File: config.mk
export PLATFORM = ihp-sg13g2
export DESIGN_NAME = inverter_bank_tester_flat
export DESIGN_NICKNAME = d
export VERILOG_FILES = /design/src/rtl/inverter_bank_tester_if.sv /design/src/rtl/inverter_bank_tester.sv /design/src/flat_wrapper.sv
export SDC_FILE = /design/constraint.sdc
export NUM_CORES = 1
export LEC_CHECK = 0
export BUFFER_PORTS_ARGS = -buffer_cell sg13g2_buf_1
export CAP_MARGIN = 20
export CORE_MARGIN = 20
export CORE_UTILIZATION = 42
export DETAILED_ROUTE_END_ITERATION = 6
export PLACE_DENSITY_LB_ADDON = 0.25
export SKIP_CTS_REPAIR_TIMING = 1
export SLEW_MARGIN = 25
export SYNTH_ARGS = -nofsm -noshare
export SYNTH_HDL_FRONTEND = slang
export SYNTH_SLANG_ARGS = --single-unit
File: constraint.sdc
create_clock -name clk -period 0.9 [get_ports clk]
set_input_delay 0.18 -clock clk [delete_from_list [all_inputs] [get_ports clk]]
set_output_delay 0.18 -clock clk [all_outputs]
set_load 0.01 [all_outputs]
File: src/rtl/inverter_bank_tester_if.sv
// rtl/inverter_bank_tester_if.sv - control, status and inverter-bank signals of the bank tester
interface inverter_bank_tester_if #(
   parameter int WIDTH = 4
);
   logic             start;
   logic             abort;
   logic [WIDTH-1:0] inv_x;
   logic [WIDTH-1:0] inv_zn;
   logic             busy;
   logic             done;
   logic             pass;
   logic [7:0]       err_count;
   logic [WIDTH-1:0] first_fail;

   modport master (
      output start, abort, inv_zn,
      input  inv_x, busy, done, pass, err_count, first_fail
   );

   modport slave (
      input  start, abort, inv_zn,
      output inv_x, busy, done, pass, err_count, first_fail
   );
endinterface

File: src/rtl/inverter_bank_tester.sv
// rtl/inverter_bank_tester.sv - sweeps all patterns through an inverter bank and checks ZN == ~X
module inverter_bank_tester #(
   parameter int WIDTH         = 4,
   parameter int SETTLE_CYCLES = 2
) (
   input logic                    clk,
   input logic                    rst,
   inverter_bank_tester_if.slave  bus
);
   typedef enum logic [2:0] {S_IDLE, S_DRIVE, S_SETTLE, S_CHECK, S_DONE} state_t;

   localparam int               CW          = $clog2(SETTLE_CYCLES + 1);
   localparam logic [CW-1:0]    SETTLE_LOAD = CW'(SETTLE_CYCLES - 1);
   localparam logic [WIDTH:0]   LAST_IDX    = {1'b0, {WIDTH{1'b1}}};

   state_t           state_q, state_d;
   logic [WIDTH:0]   idx_q, idx_d;
   logic [WIDTH-1:0] inv_x_q, inv_x_d;
   logic [CW-1:0]    cnt_q, cnt_d;
   logic [7:0]       err_count_q, err_count_d;
   logic [WIDTH-1:0] first_fail_q, first_fail_d;
   logic             pass_q, pass_d;

   logic             mismatch;
   logic [7:0]       err_inc;
   logic [7:0]       err_next;

   always_ff @(posedge clk or posedge rst) begin
      if (rst) begin
         state_q      <= S_IDLE;
         idx_q        <= '0;
         inv_x_q      <= '0;
         cnt_q        <= '0;
         err_count_q  <= '0;
         first_fail_q <= '0;
         pass_q       <= 1'b0;
      end else begin
         state_q      <= state_d;
         idx_q        <= idx_d;
         inv_x_q      <= inv_x_d;
         cnt_q        <= cnt_d;
         err_count_q  <= err_count_d;
         first_fail_q <= first_fail_d;
         pass_q       <= pass_d;
      end
   end

   always_comb begin
      state_d = state_q;
      if (bus.abort) begin
         state_d = S_IDLE;
      end else begin
         case (state_q)
            S_IDLE, S_DONE: if (bus.start) state_d = S_DRIVE;
            S_DRIVE:        state_d = S_SETTLE;
            S_SETTLE:       if (cnt_q == '0) state_d = S_CHECK;
            S_CHECK:        state_d = (idx_q == LAST_IDX) ? S_DONE : S_DRIVE;
            default:        state_d = S_IDLE;
         endcase
      end
   end

   assign mismatch = (bus.inv_zn != ~inv_x_q);
   assign err_inc  = (err_count_q == 8'hFF) ? 8'hFF : err_count_q + 8'd1;
   assign err_next = mismatch ? err_inc : err_count_q;

   // Abort leaves err_count/first_fail at their partial values; only inv_x is parked.
   always_comb begin
      idx_d        = idx_q;
      inv_x_d      = inv_x_q;
      cnt_d        = cnt_q;
      err_count_d  = err_count_q;
      first_fail_d = first_fail_q;
      pass_d       = pass_q;
      if (bus.abort) begin
         inv_x_d = '0;
      end else begin
         case (state_q)
            S_IDLE, S_DONE: begin
               if (state_q == S_IDLE) inv_x_d = '0;
               if (bus.start) begin
                  idx_d        = '0;
                  err_count_d  = '0;
                  first_fail_d = '0;
                  pass_d       = 1'b0;
               end
            end
            S_DRIVE: begin
               inv_x_d = idx_q[WIDTH-1:0];
               cnt_d   = SETTLE_LOAD;
            end
            S_SETTLE: begin
               if (cnt_q != '0) cnt_d = cnt_q - CW'(1);
            end
            S_CHECK: begin
               err_count_d = err_next;
               if (mismatch && (err_count_q == 8'd0)) first_fail_d = idx_q[WIDTH-1:0];
               if (idx_q == LAST_IDX) pass_d = (err_next == 8'd0);
               else                   idx_d  = idx_q + {{WIDTH{1'b0}}, 1'b1};
            end
            default: ;
         endcase
      end
   end

   always_comb begin
      bus.busy       = (state_q == S_DRIVE) || (state_q == S_SETTLE) || (state_q == S_CHECK);
      bus.done       = (state_q == S_DONE);
      bus.pass       = pass_q;
      bus.inv_x      = inv_x_q;
      bus.err_count  = err_count_q;
      bus.first_fail = first_fail_q;
   end
endmodule

File: src/flat_wrapper.sv
// flat-port wrapper written by rule: the top's interface ports become plain ports
module inverter_bank_tester_flat 
#(
   parameter int WIDTH         = 4,
   parameter int SETTLE_CYCLES = 2
)
  (clk, rst, bus_start, bus_abort, bus_inv_zn, bus_inv_x, bus_busy, bus_done, bus_pass, bus_err_count, bus_first_fail);
  inverter_bank_tester_if #(.WIDTH(WIDTH)) bus_i ();
  input logic clk;
  input logic rst;
  input wire logic [$bits(bus_i.start)-1:0] bus_start;
  input wire logic [$bits(bus_i.abort)-1:0] bus_abort;
  input wire logic [$bits(bus_i.inv_zn)-1:0] bus_inv_zn;
  output wire logic [$bits(bus_i.inv_x)-1:0] bus_inv_x;
  output wire logic [$bits(bus_i.busy)-1:0] bus_busy;
  output wire logic [$bits(bus_i.done)-1:0] bus_done;
  output wire logic [$bits(bus_i.pass)-1:0] bus_pass;
  output wire logic [$bits(bus_i.err_count)-1:0] bus_err_count;
  output wire logic [$bits(bus_i.first_fail)-1:0] bus_first_fail;
  assign bus_i.start = bus_start;
  assign bus_i.abort = bus_abort;
  assign bus_i.inv_zn = bus_inv_zn;
  assign bus_inv_x = bus_i.inv_x;
  assign bus_busy = bus_i.busy;
  assign bus_done = bus_i.done;
  assign bus_pass = bus_i.pass;
  assign bus_err_count = bus_i.err_count;
  assign bus_first_fail = bus_i.first_fail;
  inverter_bank_tester #(.WIDTH(WIDTH), .SETTLE_CYCLES(SETTLE_CYCLES)) u_core (.clk(clk), .rst(rst), .bus(bus_i));
endmodule
File: ihp-sg13g2_excerpts/config.mk
# From ihp-sg13g2/config.mk (excerpt)
# The design's config.mk overrides what is set with ?=.
export DONT_USE_CELLS += \
sg13g2_lgcp_1 \
sg13g2_sighold \
sg13g2_slgcp_1 \
sg13g2_dfrbp_2
export CORE_MARGIN ?= 17.5
export PLACE_DENSITY ?= 0.65
export MIN_ROUTING_LAYER    ?= Metal2
export MAX_ROUTING_LAYER    ?= Metal5
File: ihp-sg13g2_excerpts/tech.lef
# From ihp-sg13g2/lef/sg13g2_tech.lef (excerpt)
LAYER Metal2
  TYPE ROUTING ;
  DIRECTION VERTICAL ;
  PITCH 0.48 ;
  WIDTH 0.20 ;
END Metal2
LAYER Metal3
  TYPE ROUTING ;
  DIRECTION HORIZONTAL ;
  PITCH 0.42 ;
  WIDTH 0.20 ;
END Metal3
LAYER Metal4
  TYPE ROUTING ;
  DIRECTION VERTICAL ;
  PITCH 0.48 ;
  WIDTH 0.20 ;
END Metal4
LAYER Metal5
  TYPE ROUTING ;
  DIRECTION HORIZONTAL ;
  PITCH 0.42 ;
  WIDTH 0.20 ;
END Metal5
# From ihp-sg13g2/lef/sg13g2_stdcell.lef (excerpt)
SITE CoreSite
  CLASS CORE ;
  SIZE 0.48 BY 3.78 ;
END CoreSite
File: ihp-sg13g2_excerpts/setRC.tcl
# From ihp-sg13g2/setRC.tcl (excerpt)
# kohm/um and pF/um, for estimates until the routed wires are extracted.
set_layer_rc -layer Metal2 -resistance 2.53519E-03 -capacitance 1.69121E-04
set_layer_rc -layer Metal3 -resistance 1.54329E-03 -capacitance 1.82832E-04
set_layer_rc -layer Metal4 -resistance 6.31424E-04 -capacitance 1.66454E-04
set_layer_rc -layer Metal5 -resistance 6.84051E-04 -capacitance 8.57431E-05
set_wire_rc -signal -resistance 2.07259E-03 -capacitance 1.73072E-04
set_wire_rc -clock -resistance 2.48603E-03 -capacitance 1.44812E-04
File: ihp-sg13g2_excerpts/cells.lib
/* Excerpt of the cell library that the flow read, with its values unchanged. Cells: for some kinds
   of gate, the type with the most instances after synthesis (run 1). Some cells of the worst setup
   path after synthesis (run 1) are included. Delay tables are given for some arcs of that path, cut
   to the rows and columns near its slews and loads. Of an arc's conditions, only those that set its
   delay on the path are kept. Further tables are examples, with their first few index points only.
   Other cells, attributes and tables are omitted. */
/* ihp-sg13g2/lib/sg13g2_stdcell_typ_1p20V_25C.lib */
library (sg13g2_stdcell_typ_1p20V_25C) {
  delay_model : table_lookup;
  capacitive_load_unit (1,pf);
  leakage_power_unit : "1pW";
  time_unit : "1ns";
  voltage_unit : "1V";
  nom_temperature : 25;
  nom_voltage : 1.2;
  operating_conditions (sg13g2_stdcell_typ_1p20V_25C) {
    process : 1;
    temperature : 25;
    voltage : 1.2;
  }
  power_lut_template (POWER_7x7ds1) {
    variable_1 : input_transition_time;
    variable_2 : total_output_net_capacitance;
  }
  lu_table_template (TIMING_DELAY_7x7ds1) {
    variable_1 : input_net_transition;
    variable_2 : total_output_net_capacitance;
  }
  power_lut_template (passive_POWER_7x1ds1) {
    variable_1 : input_transition_time;
  }
  cell (sg13g2_a21oi_1) {
    area : 9.072;
    cell_leakage_power : 114.477;
    pin (Y) {
      direction : "output";
      function : "!((A1*A2)+B1)";
      max_capacitance : 0.3;
    }
    pin (A1) {
      direction : "input";
      capacitance : 0.00301392;
      rise_capacitance : 0.00298592;
      fall_capacitance : 0.00304192;
    }
    pin (A2) {
      direction : "input";
      capacitance : 0.00304949;
      rise_capacitance : 0.00309582;
      fall_capacitance : 0.00300316;
    }
    pin (B1) {
      direction : "input";
      capacitance : 0.00287829;
      rise_capacitance : 0.0029488;
      fall_capacitance : 0.00280779;
    }
  }
  cell (sg13g2_buf_4) {
    area : 14.5152;
    pin (X) {
      direction : "output";
      function : "A";
      max_capacitance : 1.2;
      timing () {
        related_pin : "A";
        timing_sense : positive_unate;
        timing_type : combinational;
        cell_rise (TIMING_DELAY_7x7ds1) {
          index_1 ("0.0186, 0.0966");
          index_2 ("0.001, 0.0936, 0.156");
          values ( \
            "0.0708627, 0.146472, 0.190494", \
            "0.112562, 0.189354, 0.233147" \
          );
        }
      }
    }
    pin (A) {
      direction : "input";
      capacitance : 0.00370215;
      rise_capacitance : 0.0038592;
      fall_capacitance : 0.00354511;
    }
  }
  cell (sg13g2_dfrbpq_1) {
    area : 48.9888;
    cell_leakage_power : 510.516;
    pin (Q) {
      direction : "output";
      function : "IQ";
      max_capacitance : 0.3;
    }
    pin (CLK) {
      direction : "input";
      capacitance : 0.00276968;
      rise_capacitance : 0.00296935;
      fall_capacitance : 0.00253673;
      internal_power () {
        rise_power (passive_POWER_7x1ds1) {
          index_1 ("0.0186, 0.0966, 0.174");
          values ( \
            "0.0110468, 0.0106605, 0.0106869" \
          );
        }
      }
    }
    pin (D) {
      direction : "input";
      capacitance : 0.00141962;
      rise_capacitance : 0.00140953;
      fall_capacitance : 0.00142972;
    }
    pin (RESET_B) {
      direction : "input";
      capacitance : 0.00508666;
      rise_capacitance : 0.00509659;
      fall_capacitance : 0.00507838;
    }
    ff (IQ,IQN) {
      clear : "RESET_B'";
      clocked_on : "CLK";
      next_state : "D";
    }
  }
  cell (sg13g2_nand3_1) {
    area : 9.072;
    cell_leakage_power : 87.1848;
    pin (Y) {
      direction : "output";
      function : "!(A*B*C)";
      max_capacitance : 0.3;
      timing () {
        related_pin : "C";
        timing_sense : negative_unate;
        timing_type : combinational;
        cell_fall (TIMING_DELAY_7x7ds1) {
          index_1 ("0.0186, 0.0966");
          index_2 ("0.001, 0.0234, 0.039");
          values ( \
            "0.0571511, 0.192513, 0.285443", \
            "0.0828929, 0.223763, 0.317191" \
          );
        }
      }
      internal_power () {
        related_pin : "C";
        rise_power (POWER_7x7ds1) {
          index_1 ("0.0186, 0.0966");
          index_2 ("0.001, 0.0234");
          values ( \
            "0.00232837, 0.00234017", \
            "0.00211818, 0.00223454" \
          );
        }
      }
    }
    pin (A) {
      direction : "input";
      capacitance : 0.00287977;
      rise_capacitance : 0.00291574;
      fall_capacitance : 0.0028438;
    }
    pin (B) {
      direction : "input";
      capacitance : 0.00300949;
      rise_capacitance : 0.00311491;
      fall_capacitance : 0.00290407;
    }
    pin (C) {
      direction : "input";
      capacitance : 0.00297917;
      rise_capacitance : 0.00310025;
      fall_capacitance : 0.00285809;
    }
  }
  cell (sg13g2_nor3_1) {
    area : 9.072;
    cell_leakage_power : 95.0841;
    pin (Y) {
      direction : "output";
      function : "!(A+B+C)";
      max_capacitance : 0.3;
    }
    pin (A) {
      direction : "input";
      capacitance : 0.00301098;
      rise_capacitance : 0.00297013;
      fall_capacitance : 0.00305182;
    }
    pin (B) {
      direction : "input";
      capacitance : 0.00302226;
      rise_capacitance : 0.00301265;
      fall_capacitance : 0.00303188;
    }
    pin (C) {
      direction : "input";
      capacitance : 0.00289876;
      rise_capacitance : 0.00297618;
      fall_capacitance : 0.00282134;
    }
  }
  cell (sg13g2_o21ai_1) {
    area : 9.072;
    cell_leakage_power : 126.64;
    pin (Y) {
      direction : "output";
      function : "!((A1+A2)*B1)";
      max_capacitance : 0.3;
      timing () {
        related_pin : "B1";
        timing_sense : negative_unate;
        timing_type : combinational;
        when : "(!A1 * A2)";
        cell_rise (TIMING_DELAY_7x7ds1) {
          index_1 ("0.0186, 0.0966");
          index_2 ("0.001, 0.0234, 0.039");
          values ( \
            "0.0262113, 0.103863, 0.156151", \
            "0.049992, 0.147256, 0.200681" \
          );
        }
      }
    }
    pin (A1) {
      direction : "input";
      capacitance : 0.00337155;
      rise_capacitance : 0.00346418;
      fall_capacitance : 0.00327892;
    }
    pin (A2) {
      direction : "input";
      capacitance : 0.0033406;
      rise_capacitance : 0.00352754;
      fall_capacitance : 0.00315366;
    }
    pin (B1) {
      direction : "input";
      capacitance : 0.00320963;
      rise_capacitance : 0.00329962;
      fall_capacitance : 0.00311964;
    }
  }
  cell (sg13g2_or4_1) {
    area : 14.5152;
    pin (X) {
      direction : "output";
      function : "(A+B+C+D)";
      max_capacitance : 0.3;
      timing () {
        related_pin : "B";
        timing_sense : positive_unate;
        timing_type : combinational;
        cell_rise (TIMING_DELAY_7x7ds1) {
          index_1 ("0.174, 0.3294");
          index_2 ("0.001, 0.0234, 0.039");
          values ( \
            "0.13646, 0.206272, 0.250108", \
            "0.177688, 0.250115, 0.293567" \
          );
        }
      }
    }
    pin (A) {
      direction : "input";
      capacitance : 0.00258785;
      rise_capacitance : 0.00260102;
      fall_capacitance : 0.00257468;
    }
    pin (B) {
      direction : "input";
      capacitance : 0.00249715;
      rise_capacitance : 0.00253225;
      fall_capacitance : 0.00246206;
    }
    pin (C) {
      direction : "input";
      capacitance : 0.00246439;
      rise_capacitance : 0.00251537;
      fall_capacitance : 0.00241342;
    }
    pin (D) {
      direction : "input";
      capacitance : 0.00238229;
      rise_capacitance : 0.00248657;
      fall_capacitance : 0.00227801;
    }
  }
}
# Word-level counts from Yosys, hierarchy flattened
# Cells that the tools add are included.
# totals
regBits,27
input_bits,8
output_inout_bits,19
# op_classes
addsub,3
n_mux,23
bitwise_logic,2
n_eq_ne,15
n_reduce_logical,19
# op_table
op,count
$mux 8,3
$logic_not 8->1,2
$mux 4,4
$pmux 4 s2,2
$pmux 8 s2,1
$mux 3,4
$pmux 3 s4,1
$reduce_and 4->1,3
$mux 5,2
$pmux 5 s2,1
$add 8x1->8 const B,1
$eq 8x8->1 const B,1
$eq 3x2->1 const B,2
$ne 2x1->1 const B,3
$ne 3x2->1 const B,2
$reduce_and 3->1,2
$reduce_bool 2->1,3
$add 5x1->5 const B,1
$eq 5x4->1 const B,1
$ne 2x2->1 const B,2
$ne 4x4->1,1
$not 4->4,1
$pmux 2 s2,1
$reduce_and 2->1,2
other kinds (14),16

# Depth between registers and ports, before layout
# Gate-level depths: netlist (run 1).
# logic_depth
depth_word,6
mapped_depth,6

# Worst setup path before layout (run 1)
# Ideal clock, no wire load.
# synth_timing
kind,register to register
startpoint,"register u_core.inv_x_q[2], in the netlist u_core.bus.inv_x[2]"
endpoint,"register u_core.first_fail_q[0], in the netlist u_core.bus.first_fail[0]"
path_slack_ps,-145
arrival_time_ps,918
synth_period_minus_slack_ps,1045
n_path_buf,1
setup_ps,127
required_time_ps,773
stages_incl_launch_ff,7
cell_sequence,dfrbpq_1 xnor2_1 nor4_2 or4_1 buf_4 nand3_1 o21ai_1
# synth_via
elab_chain_cells,5
# synth_rtl
item,line,source
"start, declared",inverter_bank_tester.sv:18,"logic [WIDTH-1:0] inv_x_q, inv_x_d;"
"start signal, assigned",inverter_bank_tester.sv:40,inv_x_q <= inv_x_d;
$not 4->4,inverter_bank_tester.sv:63,assign mismatch = (bus.inv_zn != ~inv_x_q);
$ne 4x4->1,inverter_bank_tester.sv:63,
$logic_and 1x1->1,inverter_bank_tester.sv:97,if (mismatch && (err_count_q == 8'd0)) first_fail_d = idx_q[WIDTH-1:0];
$ne 2x1->1 (no line),--,
$reduce_and 4->1 (no line),--,
"end signal, assigned",inverter_bank_tester.sv:43,first_fail_q <= first_fail_d;
"end, declared",inverter_bank_tester.sv:21,"logic [WIDTH-1:0] first_fail_q, first_fail_d;"
# Every way passes these cells.
# A chain may end at the register's enable or synchronous reset.

# Worst setup path after layout (run 1)
# layout_timing
startpoint,"register u_core.inv_x_q[0], in the netlist u_core.bus.inv_x[0]"
endpoint,"register u_core.pass_q, in the netlist u_core.bus.pass"
# layout_via
elab_chain_cells,6
# layout_rtl
item,line,source
$not 4->4,inverter_bank_tester.sv:63,
$ne 4x4->1,inverter_bank_tester.sv:63,
$mux 8,inverter_bank_tester.sv:65,assign err_next = mismatch ? err_inc : err_count_q;
$logic_not 8->1,inverter_bank_tester.sv:98,if (idx_q == LAST_IDX) pass_d = (err_next == 8'd0);
$mux 1,inverter_bank_tester.sv:98,
$pmux 1 s2,inverter_bank_tester.sv:78,case (state_q)
"end signal, assigned",inverter_bank_tester.sv:44,pass_q <= pass_d;
"end, declared",inverter_bank_tester.sv:22,"logic pass_q, pass_d;"
# Every way passes these cells. The select of a mux whose other input is x is not followed.

# The excerpt's cells in the synthesized netlist (run 1)
# synth_cells_by_type
cell_type,count,total_area_um2
dfrbpq_1,27,1322.7
nand3_1,17,154.2
nor3_1,15,136.1
o21ai_1,14,127.0
a21oi_1,13,117.9
buf_4,2,29.0
or4_1,2,29.0
other types (24),84,809.0
all cells,174,2725.0

# Slew, load and delay along the worst setup path after synthesis (run 1)
# Ideal clock, no wire load.
# synth_launch
kind,register to register
launch_clk_at_ns,0.0000
# synth_arcs
cell_type,arc,edges,input_transition_ns,load_cap_pF,arc_delay_ns
dfrbpq_1,CLK -> Q,rise -> fall,0.0000,0.0187,0.1886
xnor2_1,A -> Y,fall -> fall,0.0653,0.0058,0.1133
nor4_2,A -> Y,fall -> rise,0.0594,0.0198,0.2376
or4_1,B -> X,rise -> rise,0.2266,0.0039,0.1594
buf_4,A -> X,rise -> rise,0.0348,0.0265,0.1004
nand3_1,C -> Y,rise -> fall,0.0439,0.0031,0.0785
o21ai_1,B1 -> Y,fall -> rise,0.0587,0.0014,0.0400
# synth_capture
arrival_time_ns,0.9180
required_time_ns,0.7732
path_slack_ns,-0.1447

==> results of run 1 <==
==> worst max-delay path by stage <==
stage | startpoint | to | slack [ps] | cells past startpoint
final | u_core.bus.inv_x[0] | u_core.bus.pass | -190 | 7
after detailed placement | bus_inv_zn[1] | u_core.bus.err_count[6] | -260 | 7
after CTS | u_core.bus.inv_x[1] | u_core.bus.err_count[6] | -200 | 6
after global routing | u_core.bus.inv_x[2] | u_core.bus.pass | -240 | 7
after floorplan | u_core.bus.inv_x[0] | u_core.bus.pass | -110 | 6
after global placement | bus_inv_zn[0] | u_core.bus.err_count[6] | -200 | 7
==> flip-flops by register name, summed over array words and instances, names as in the netlist <==
signal	flops
u_core.bus.err_count	8
u_core.idx_q	5
u_core.bus.first_fail	4
u_core.bus.inv_x	4
u_core.state_q	3
u_core.cnt_q	2
u_core.bus.pass	1
==> power by group through the flow <==
stage / Combinational (mW) / Sequential (mW) / Clock (mW)
floorplan: 0.340 / 1.89 / 0
global placement: 0.586 / 1.86 / 0
detailed placement: 0.606 / 1.86 / 0
CTS: 0.610 / 1.84 / 0.486
global route: 0.879 / 1.87 / 0.523
finish: 0.808 / 1.86 / 0.478
==> Yosys cell counts (all sizes together) <==
master  count  area share
and2        7       0.023
nand3b      3       0.014
o21ai      14       0.047
a21oi      13       0.043
buf         6       0.027
inv        10       0.020
nor3       15       0.050
or2         1      0.0033
and3        1      0.0047
nand3      17       0.057
or3         2       0.010
xor2        1      0.0053
nor2b       5       0.017
dfrbpq     27        0.49
nor2       16       0.045
a22oi       6       0.024
nor4        4       0.020
and4        1      0.0053
a21o        1      0.0047
nand4       1      0.0040
nand2b      2      0.0067
xnor2       6       0.032
or4         2       0.011
a221oi      2       0.011
nand2      11       0.031
==> layout by cell type, fill, tap and decap left out, types with 9 or more instances in the layout <==
cell,n
sg13g2_buf_1,66
sg13g2_buf_2,25
sg13g2_nand3_1,17
sg13g2_dfrbpq_1,17
sg13g2_o21ai_1,14
sg13g2_inv_1,11
sg13g2_nor3_2,10
sg13g2_nor2_2,10
sg13g2_dfrbpq_2,10
sg13g2_a21oi_1,9
sg13g2_buf_4,9
==> kinds of logic (layout without fill, tap and decap cells) <==
family	Yosys count	count (layout)	synth area share
simple gates	88	88	0.3010
compound gates	36	36	0.1291
flops	27	27	0.4854
buf+inv	16	119	0.04727
xor+xnor	7	7	0.03729
==> final cells by class <==
cell class              count  area (sq um)  share of cell area
flip-flops and latches     27          1341              0.3466
clock inverters             1         5.443            0.001407
multi-input cells         131          1442              0.3729
inverters                  10         54.43             0.01407
clock buffers               6         79.83             0.02064
repair buffers            102         945.3              0.2444
==> critical path: stages (launching register included) <==
cell             delay [ps]
sg13g2_dfrbpq_2         190
sg13g2_xnor2_1          100
sg13g2_nor4_2           220
sg13g2_buf_2            140
sg13g2_buf_1             70
sg13g2_or3_2             90
sg13g2_a21oi_2           50
sg13g2_a21o_1           110
==> per-stage QoR <==
| stage | util | setup TNS [ps] |
|---|---|---|
| finish | 0.6383 | -2461 |
| global route | 0.6383 | -3755 |
| CTS | 0.5629 | -3382 |
| detailed placement | 0.5488 | -3348 |
| global placement | 0.5488 | -2603 |
| floorplan | - | -721.2 |
==> metal layers <==
metal | vias to the layer above | global-route usage | wire, um
Metal1 | 849 | - | -
Metal2 | 760 | 0.1577 | 3659
Metal3 | 75 | 0.08287 | 2423
Metal4 | 0 | 0.002668 | 421
Metal5 | - | 0 | 0
==> summary.md, run 1 <==
The clock passes through at most 2 buffers. The final total power is 3.148 mW, and the post-synthesis area per instance is 15.66 sq um. The analysis attributes to net switching a power of 0.7384 mW. TritonCTS built the clock tree.

The tools report the internal reg-to-reg setup slack as -190 ps. STA puts the critical path data required time at 980 ps. In the routed design, unresolved DRC markers number 0.

The floorplan step set the die height to 120.6 um. 0 antenna diodes ended up in the layout. The count of unique library cells instantiated by Yosys is 31, and the largest fanout on the critical path is 3.

The aggregate routed wire length is 6504 um, and the leakage dissipation is 162.1 nW. Setup violations remaining at the end of the flow were counted as 21. The tools report the sequential share of power as 0.592. Once detail routing completed, the nets flagged for antenna violations numbered 0. The clock arrives with 4.008 ps of skew. Post-CTS clock slew at the launch and capture registers of the worst setup and hold paths: 50 ps.

Cell count after synthesis: 174. The number of max-fanout violations in the final report is 0, and the cell depth of the worst min-delay path is 5. The startpoint-to-endpoint class of the critical path was reg -> reg. The tools report the proportion of power drawn by combinational gates as 0.257.

The yosys synthesis warning count was 1; the horizontal extent of the die was 120.6 um. Depth of the CTS H-tree: 2. The element type at the critical path end is a register. The setup slack of the critical path after layout was -189.6 ps; the number of rows in the core area was 20.

Static timing analysis puts the maximum clock frequency at 917.7 MHz. The logs give 4661 um for the final HPWL from detailed placement and 1170 ps for the critical path arrival. The detailed-route vias per instance is 6.079. The tools report the weighted congestion at the end of routability-driven global placement as 0.4733.

The checks that failed: setup timing. The first TritonRoute pass finished after 4 iterations. For the global-route wire length before repair, the log shows 9554 um. The peak supply drop is 7.625 mV. Summed over all layers, the global routing overflow is 0. The run finished, with violations left. The final layout contains 285 nets. For the effective utilization at floorplan, the log shows 0.4497.

The share of synthesized area occupied by flip-flops and latches is 0.4854. Normalized max-slew margin: 0.9056. At the placement stage, the worst setup path has a slack of -258.0 ps.

The tools report the launch instance of the worst min-delay path as bus_start. Number of filler cells placed in the layout: 310. Clock tree synthesis found a total of 27 sinks. The run gives 0.152 as the clock network fraction of design power. The worst register-to-register path ends at u_core.bus.pass. During I/O placement, the number of pins put on the boundary was 27. Setup repair after global routing could not meet its margin everywhere. The fraction of the cycle the final worst path needs was 1.211; the initial antenna violation count was 0. The first routing iteration left 101 violations. The area growth from synthesis to layout is 41.94%.

Clock tree synthesis inserted a total of 5 buffers. In this run, synthesis produced a sequential element count of 27. Total count of hold-check failures in the final report: 0. For the largest net degree at the start of global routing, the log shows 9. The cell area after synthesis is 2725 sq um. Across all layers, the routed design uses 1684 vias.

The run gives 0.05832 as the all-layer global routing usage. The number of cells in the finished layout apart from fillers was 277. Clock tree synthesis selected as its root buffer the cell sg13g2_buf_4. The tools report the worst hold margin as 300.6 ps. The placed cell area is 3326 sq um, and the well-tap cell count is 0. For the final number of max-transition violations, the log shows 0.

The switching power as a share of total power works out to 0.2346. Kind of path behind the tightest hold check: in -> reg. Counting cells, the worst reg-to-reg path comes to 7. The transition time of the tightest slew-check pin was 236.7 ps. The startpoint identified for the worst register-to-register timing path is u_core.bus.inv_x[0]. Counting tap cells, the placed design contains a total of 254 instances. The run gives 1603 as the number of global-route vias before repair. The power density normalized to cell area came out at 813.8 nW/um^2. The overall die area came out at 14530 sq um. The ratio of cells with drive above 1 in the final layout is 0.3105, and the area of the placeable core is 6060 sq um.

The later pin in the worst-skew pair is clocked with a latency of 200 ps. The internal power of the cells totals 2.409 mW. The total non-filler cell area in the finished layout was 3868 sq um.

The end point of the most critical hold path was u_core.state_q[2]. The max capacitance violation total was 0. Dividing the detail-routed wire length by the instance count gives 23.48 um. The routed design could run at a clock period as short as 1090 ps.

The count of buffers added on input and output ports is 26. The number of nets in the synthesized netlist is 182. The type of origin of the critical path was a register.
(Power assumes the default switching activity.)
==> inputs of run 2 (changes only) <==
--- a/config.mk
+++ b/config.mk
@@ -11,7 +11,6 @@
 export CORE_UTILIZATION = 42
 export DETAILED_ROUTE_END_ITERATION = 6
 export PLACE_DENSITY_LB_ADDON = 0.25
-export SKIP_CTS_REPAIR_TIMING = 1
 export SLEW_MARGIN = 25
 export SYNTH_ARGS = -nofsm -noshare
 export SYNTH_HDL_FRONTEND = slang
==> summary.md, run 2 (synthesized netlist as in run 1, its figures left out) <==
The tree is rooted in a sg13g2_buf_4. The global-route wire length before repair was 9921 um (+3.8%); the horizontal extent of the die was 120.6 um (unchanged). The run gives 27 (unchanged) as the top-level port count. The most common cell after layout, fill and taps aside was sg13g2_buf_1. The maximum count of clock buffers along a single path came out at 2 (unchanged). The clock period minus worst slack works out to 1077 ps (-12.74 ps). The transition time of the tightest slew-check pin works out to 239.6 ps (+2.941 ps). The number of global-route vias before repair is 1670 (+4.2%). The critical path arrival was 1160 ps (about the same); the final total power was 3.144 mW (-0.14%). The number of max-fanout violations in the final report is 0 (unchanged), and the well-tap cell count is 0 (unchanged). The antenna diode count was 0 (unchanged); the insertion delay to the later sink of the worst-skew pair was 190 ps (about the same). Effective utilization at floorplan: 0.4497 (unchanged). Setup repair after global routing could not meet its margin everywhere. The run gives 0 (unchanged) as the sum of overflow across all layers after global routing.

The detailed-route vias per instance is 5.851 (-3.8%), and the first-pass iteration count of the detailed router is 4 (unchanged). The remaining antenna violation count after routing was 0 (unchanged). The tools report the total count of hold-check failures in the final report as 0 (unchanged). The synthesis-to-layout area growth is 43.48%. The fraction of the cycle the final worst path needs is 1.197 (-0.01416).

The largest fanout on the critical path was 6 (+3). The tools report the via count as 1644 (-2.4%). The number of sinks handled by clock tree synthesis is 27 (unchanged), and the overall die area is 14530 sq um (unchanged).

The highest attainable clock frequency was 928.6 MHz (+1.2%); the post-CTS clock slew at the launch and capture registers of the worst setup and hold paths was 50 ps (about the same). The tools report the weighted congestion at the end of routability-driven global placement as 0.4733 (unchanged). The worst setup path is captured at a register. The power density normalized to cell area was 804.0 nW/um^2 (-1.2%); the normalized max-slew margin was 0.9044 (-0.001173). The kind of path behind the tightest hold check is in -> reg. The flow ran to the end, but the final reports show violations. The final reports fail on setup timing. The peak supply drop came out at 7.260 mV (-4.8%).

The all-layer global routing usage is 0.06076 (+0.002445), and the final routed wire length divided by cell count is 22.73 um (-3.2%). Startpoint-to-endpoint class of the critical path: reg -> reg. The vertical extent of the die is 120.6 um (unchanged).

The run gives 3708 um (+1.3%) as the post-route Metal2 wirelength. The number of buffers created by CTS is 5 (unchanged). STA classifies the critical path startpoint as a register. For the initial detailed-routing violation count, the log shows 103 (+2.0%).

For the final HPWL from detailed placement, the log shows 4661 um (unchanged). For the total negative slack for setup checks, the log shows -2371 ps (+89.66 ps). Leakage dissipation: 158.5 nW (-2.2%). The library cells used most frequently in the layout, excluding fill and tap cells, are 67 x sg13g2_buf_1, 27 x sg13g2_buf_2, 21 x sg13g2_dfrbpq_1, 17 x sg13g2_nand3_1, 14 x sg13g2_o21ai_1. The aggregate routed wire length was 6387 um (-1.8%).

The number of rows in the core area came out at 20 (unchanged). The logs give 9 (unchanged) for the largest net degree at the start of global routing and 0 (unchanged) for the max capacitance violation total. For the number of cells in the finished layout apart from fillers, the log shows 281 (+1.4%).

The depth of the CTS H-tree came out at 2 (unchanged). TritonCTS built the clock tree. The setup slack of the critical path after layout came out at -176.9 ps (+12.74 ps). The logs give 980 ps (about the same) for the worst endpoint required time and -258.0 ps (unchanged) for the worst setup timing slack at the placement stage. The amount of wire on Metal3 after detailed routing came out at 2379 um (-1.8%). For the initial antenna violation count, the log shows 0 (unchanged). The number of nets in the layout was 289 (+1.4%); the final number of max-transition violations was 0 (unchanged). For the area of the placeable core, the log shows 6060 sq um (unchanged).

The ratio of cells with drive above 1 in the final layout works out to 0.2989 (-0.01154). The flip-flop count of the largest register, all copies and words added was 8 (unchanged); the post-route DRC violation count was 0 (unchanged). The Metal4 wire length was 299 um (-29%); the number of input and output port buffers inserted was 26 (unchanged).

The final setup skew came out at 3.448 ps (-0.5599 ps). The logs give 19 (-9.5%) for the number of endpoints failing setup at the final stage and 254 (unchanged) for the placed cell count.
-- run 2: layout make-up --
type | count | area (sq um)
inverters | 10 | 54.43
multi-input cells | 131 | 1442
repair buffers | 106 | 994.3
flip-flops and latches | 27 | 1334
fillers | 310 | 2150
clock inverters | 1 | 5.443
clock buffers | 6 | 79.83
-- run 2: path summary, 6_finish.rpt --
kind                       slack (ps)                start                  endpoint  cells after the start
max                              -180  u_core.bus.inv_x[1]  u_core.bus.first_fail[0]                      6
min                               300            bus_start         u_core.state_q[0]                      4
max reg2reg                      -180  u_core.bus.inv_x[1]  u_core.bus.first_fail[0]                      6
min reg2reg                       300      u_core.cnt_q[1]           u_core.cnt_q[1]                      1
max in group asynchronous         390                  rst   u_core.bus.err_count[0]                      3
min in group asynchronous         320                  rst           u_core.idx_q[1]                      3
-- run 2: what timing repair did --
item                       CTS  global route
resized for setup           31            39
hold buffers                 0             0
setup buffers               11            11
setup endpoints to repair   25            26
pin swaps                   19            16
-- run 2: report_power, final --
group          internal [mW]  switching, mW  total [mW]
Combinational          0.396          0.423       0.819
Clock                  0.221          0.249       0.471
Sequential              1.80         0.0540        1.85
Total                   2.42          0.726        3.14
-- run 2: stage by stage --
step	cell area (sq um)	utilization	hold slack [ps]
3_5_place_dp	3326	0.5488	283.0
6_report	3910	0.6452	295.7
3_3_place_gp	3326	0.5488	276.1
2_1_floorplan	2760	-	232.7
4_1_cts	3661	0.6042	267.8
5_1_grt	3910	0.6452	308.8
-- run 2: metal layers --
layer / up-vias / track usage / share of wire
Metal2: 739 / 0.1657 / 0.58
Metal5: - / 0 / 0
Metal4: 0 / 0.003001 / 0.047
Metal1: 853 / - / -
Metal3: 52 / 0.08513 / 0.37
-- run 2: critical path: stages, from the launching register on --
cell and delay (ps):
sg13g2_dfrbpq_2 190, sg13g2_xnor2_1 100, sg13g2_nor4_2 210, sg13g2_buf_2 130, sg13g2_or4_1 150, sg13g2_buf_2 120, sg13g2_o21ai_1 60
==> inputs of run 3 (changes only) <==
--- a/config.mk
+++ b/config.mk
@@ -8,7 +8,7 @@
 export BUFFER_PORTS_ARGS = -buffer_cell sg13g2_buf_1
 export CAP_MARGIN = 20
 export CORE_MARGIN = 20
-export CORE_UTILIZATION = 42
+export CORE_UTILIZATION = 51
 export DETAILED_ROUTE_END_ITERATION = 6
 export PLACE_DENSITY_LB_ADDON = 0.25
 export SLEW_MARGIN = 25
==> summary.md, run 3 (synthesized netlist as in run 1, its figures left out) <==
The overall die area was 12790 sq um (-12%). In this run the worst hold path is classified as in -> reg. The number of max-fanout violations in the final report was 0 (unchanged); the normalized max-slew margin was 0.9025 (-0.001891).

The horizontal extent of the die came out at 113.1 um (-6.2%). By startpoint and endpoint, the worst setup path is classified as reg -> reg. The final setup skew was 1.725 ps (-1.723 ps); the detailed-route vias per instance was 5.971 (+2.1%).

The run gives 0.5526 (+0.1029) as the effective utilization at floorplan. The run gives 22 (+3) as the number of endpoints failing setup at the final stage. The flow ran to the end, but the final reports show violations. The library cell used most frequently in the layout, excluding fill and tap cells, is sg13g2_buf_1. The ratio of cells with drive above 1 in the final layout was 0.2050 (-0.09390); the placed cell area was 3317 sq um (-0.27%). The clock period minus worst slack is 1143 ps (+65.62 ps).

The fraction of the cycle the final worst path needs is 1.269 (+0.07291). The run gives 1626 (-2.6%) as the number of global-route vias before repair. The post-CTS clock slew at the launch and capture registers of the worst setup and hold paths was 50 ps (about the same); the area of the placeable core was 4932 sq um (-19%). The run gives 27 (unchanged) as the top-level port count. Sum of overflow across all layers after global routing: 0 (unchanged).

TritonCTS built the clock tree. The depth of the CTS H-tree is 2 (unchanged), and the antenna diode count is 0 (unchanged). The logs give 278 (-1.1%) for the number of cells in the finished layout apart from fillers and 285 (-1.4%) for the number of nets in the layout. For the global-route wire length before repair, the log shows 10260 um (+3.4%).

The run gives 254 (unchanged) as the placed cell count. Number of buffers created by CTS: 5 (unchanged). The tools report the highest attainable clock frequency as 875.3 MHz (-5.7%). The combined flip-flop and latch cell area was 1334 sq um (unchanged). The run gives 0 (unchanged) as the final number of max-transition violations. The remaining antenna violation count after routing came out at 0 (unchanged).

The layer flagged by global routing as most heavily used is Metal2. The final cell utilization of the core is 0.7494 (+0.1042). The all-layer global routing usage is 0.07347 (+0.01271). The Metal4 capacity usage during global routing came out at 0 (-0.003001). The logs give 127 (+23%) for the initial detailed-routing violation count and 980 ps (about the same) for the worst endpoint required time. The run gives 99.36 nW (-37%) as the leakage dissipation. Maximum count of clock buffers along a single path: 2 (unchanged). The final total power was 3.143 mW (about the same); the largest fanout on the critical path was 8 (+2). The run gives 0.2101 (+0.04440) as the Metal2 usage. Number of sinks handled by clock tree synthesis: 27 (unchanged).

For the global-route Metal3 utilization, the log shows 0.09874 (+0.01361). The largest stage delay on the critical path is 200 ps (about the same), and the initial antenna violation count is 0 (unchanged). Weighted congestion at the end of routability-driven global placement: 0.4565 (-3.5%). The power density normalized to cell area works out to 850.5 nW/um^2 (+5.8%).

The total count of hold-check failures in the final report was 0 (unchanged). CTS placed an instance of sg13g2_buf_4 at the clock tree root. The worst setup timing slack at the placement stage came out at -277.0 ps (-19.03 ps). STA classifies the critical path endpoint as a register.

The checks that failed: setup timing. The transition time of the tightest slew-check pin is 244.4 ps (+4.743 ps), and the synthesis-to-layout area growth is 35.62%. Setup repair after global routing could not meet its margin everywhere. For this design, the slowest cell found on the critical path is sg13g2_dfrbpq_2. Flip-flop count of the largest register, all copies and words added: 8 (unchanged). The max capacitance violation total came out at 0 (unchanged). The vertical extent of the die is 113.1 um (-6.2%), and the well-tap cell count is 0 (unchanged). The post-route DRC violation count is 0 (unchanged), and the first-pass iteration count of the detailed router is 4 (unchanged).

The area taken by multi-input logic gates came out at 1375 sq um (-4.7%). The total non-filler cell area in the finished layout was 3696 sq um (-5.5%); the number of filler cells placed in the layout was 222 (-28%). The tools report the largest net degree at the start of global routing as 9 (unchanged). The peak supply drop is 5.981 mV (-18%), and the via count is 1660 (+0.97%). The type of origin of the critical path is a register. The aggregate routed wire length is 6451 um (+1.0%).

The signal on the critical path passes through xnor2_1 -> nor4_2 -> buf_2 -> buf_1 -> o21ai_1 -> a22oi_1 -> a21o_1. For the critical path arrival, the log shows 1230 ps (+70 ps). The final routed wire length divided by cell count was 23.21 um (+2.1%); the final HPWL from detailed placement was 4722 um (+1.3%). The setup slack of the critical path after layout is -242.5 ps (-65.62 ps).

The number of input and output port buffers inserted was 26 (unchanged); the insertion delay to the later sink of the worst-skew pair was 200 ps (about the same). The number of rows in the core area was 18 (-10%). In the layout the commonest cells are 81 x sg13g2_buf_1, 21 x sg13g2_dfrbpq_1, 19 x sg13g2_buf_2, 17 x sg13g2_nand3_1, 14 x sg13g2_o21ai_1.
## run 3: path summary, 6_finish.rpt
path	start	end	slack, ps	depth (start not counted)
min in group asynchronous	rst	u_core.bus.inv_x[0]	260	2
max in group asynchronous	rst	u_core.cnt_q[1]	320	3
min	bus_abort	u_core.state_q[0]	240	3
max	u_core.bus.inv_x[0]	u_core.bus.pass	-240	7
max reg2reg	u_core.bus.inv_x[0]	u_core.bus.pass	-240	7
min reg2reg	u_core.cnt_q[1]	u_core.cnt_q[1]	300	1
## run 3: worst max-delay path, delay by kind of cell, from the launching register on
kind	cells	cell delay, ps
AO/OA/AOI/OAI	3	280
XOR/XNOR	1	100
buffers and inverters	2	250
flip-flops	1	200
AND/OR/NAND/NOR	1	200
## run 3: final cells by class
type                    instances  share of cell area
clock inverters                 1            0.001473
multi-input cells             131              0.3721
inverters                      10             0.01473
repair buffers                102              0.2273
flip-flops and latches         27              0.3608
clock buffers                   7             0.02356
## run 3: stage by stage
stage,setup TNS [ps],hold WS [ps]
floorplan,-721.2,232.7
global placement,-2578,280.2
detailed placement,-3451,287.7
CTS,-2214,220.3
global route,-4397,236.7
finish,-3011,242.3
## run 3: layer usage
| metal | part of all wire | wire [um] |
|---|---|---|
| Metal2 | 0.58 | 3735 |
| Metal3 | 0.37 | 2415 |
| Metal4 | 0.046 | 299 |
| Metal5 | 0 | 0 |
## run 3: repair_timing
item / CTS / global route
setup buffers: 12 / 6
hold buffers: 0 / 0
pin swaps: 18 / 12
resized for setup: 26 / 12
endpoints found under the setup margin: 28 / 28
## run 3: power breakdown
group	total, mW	internal [mW]	switching (mW)
registers	1.87	1.80	0.0676
clock network	0.504	0.234	0.269
logic	0.773	0.353	0.420
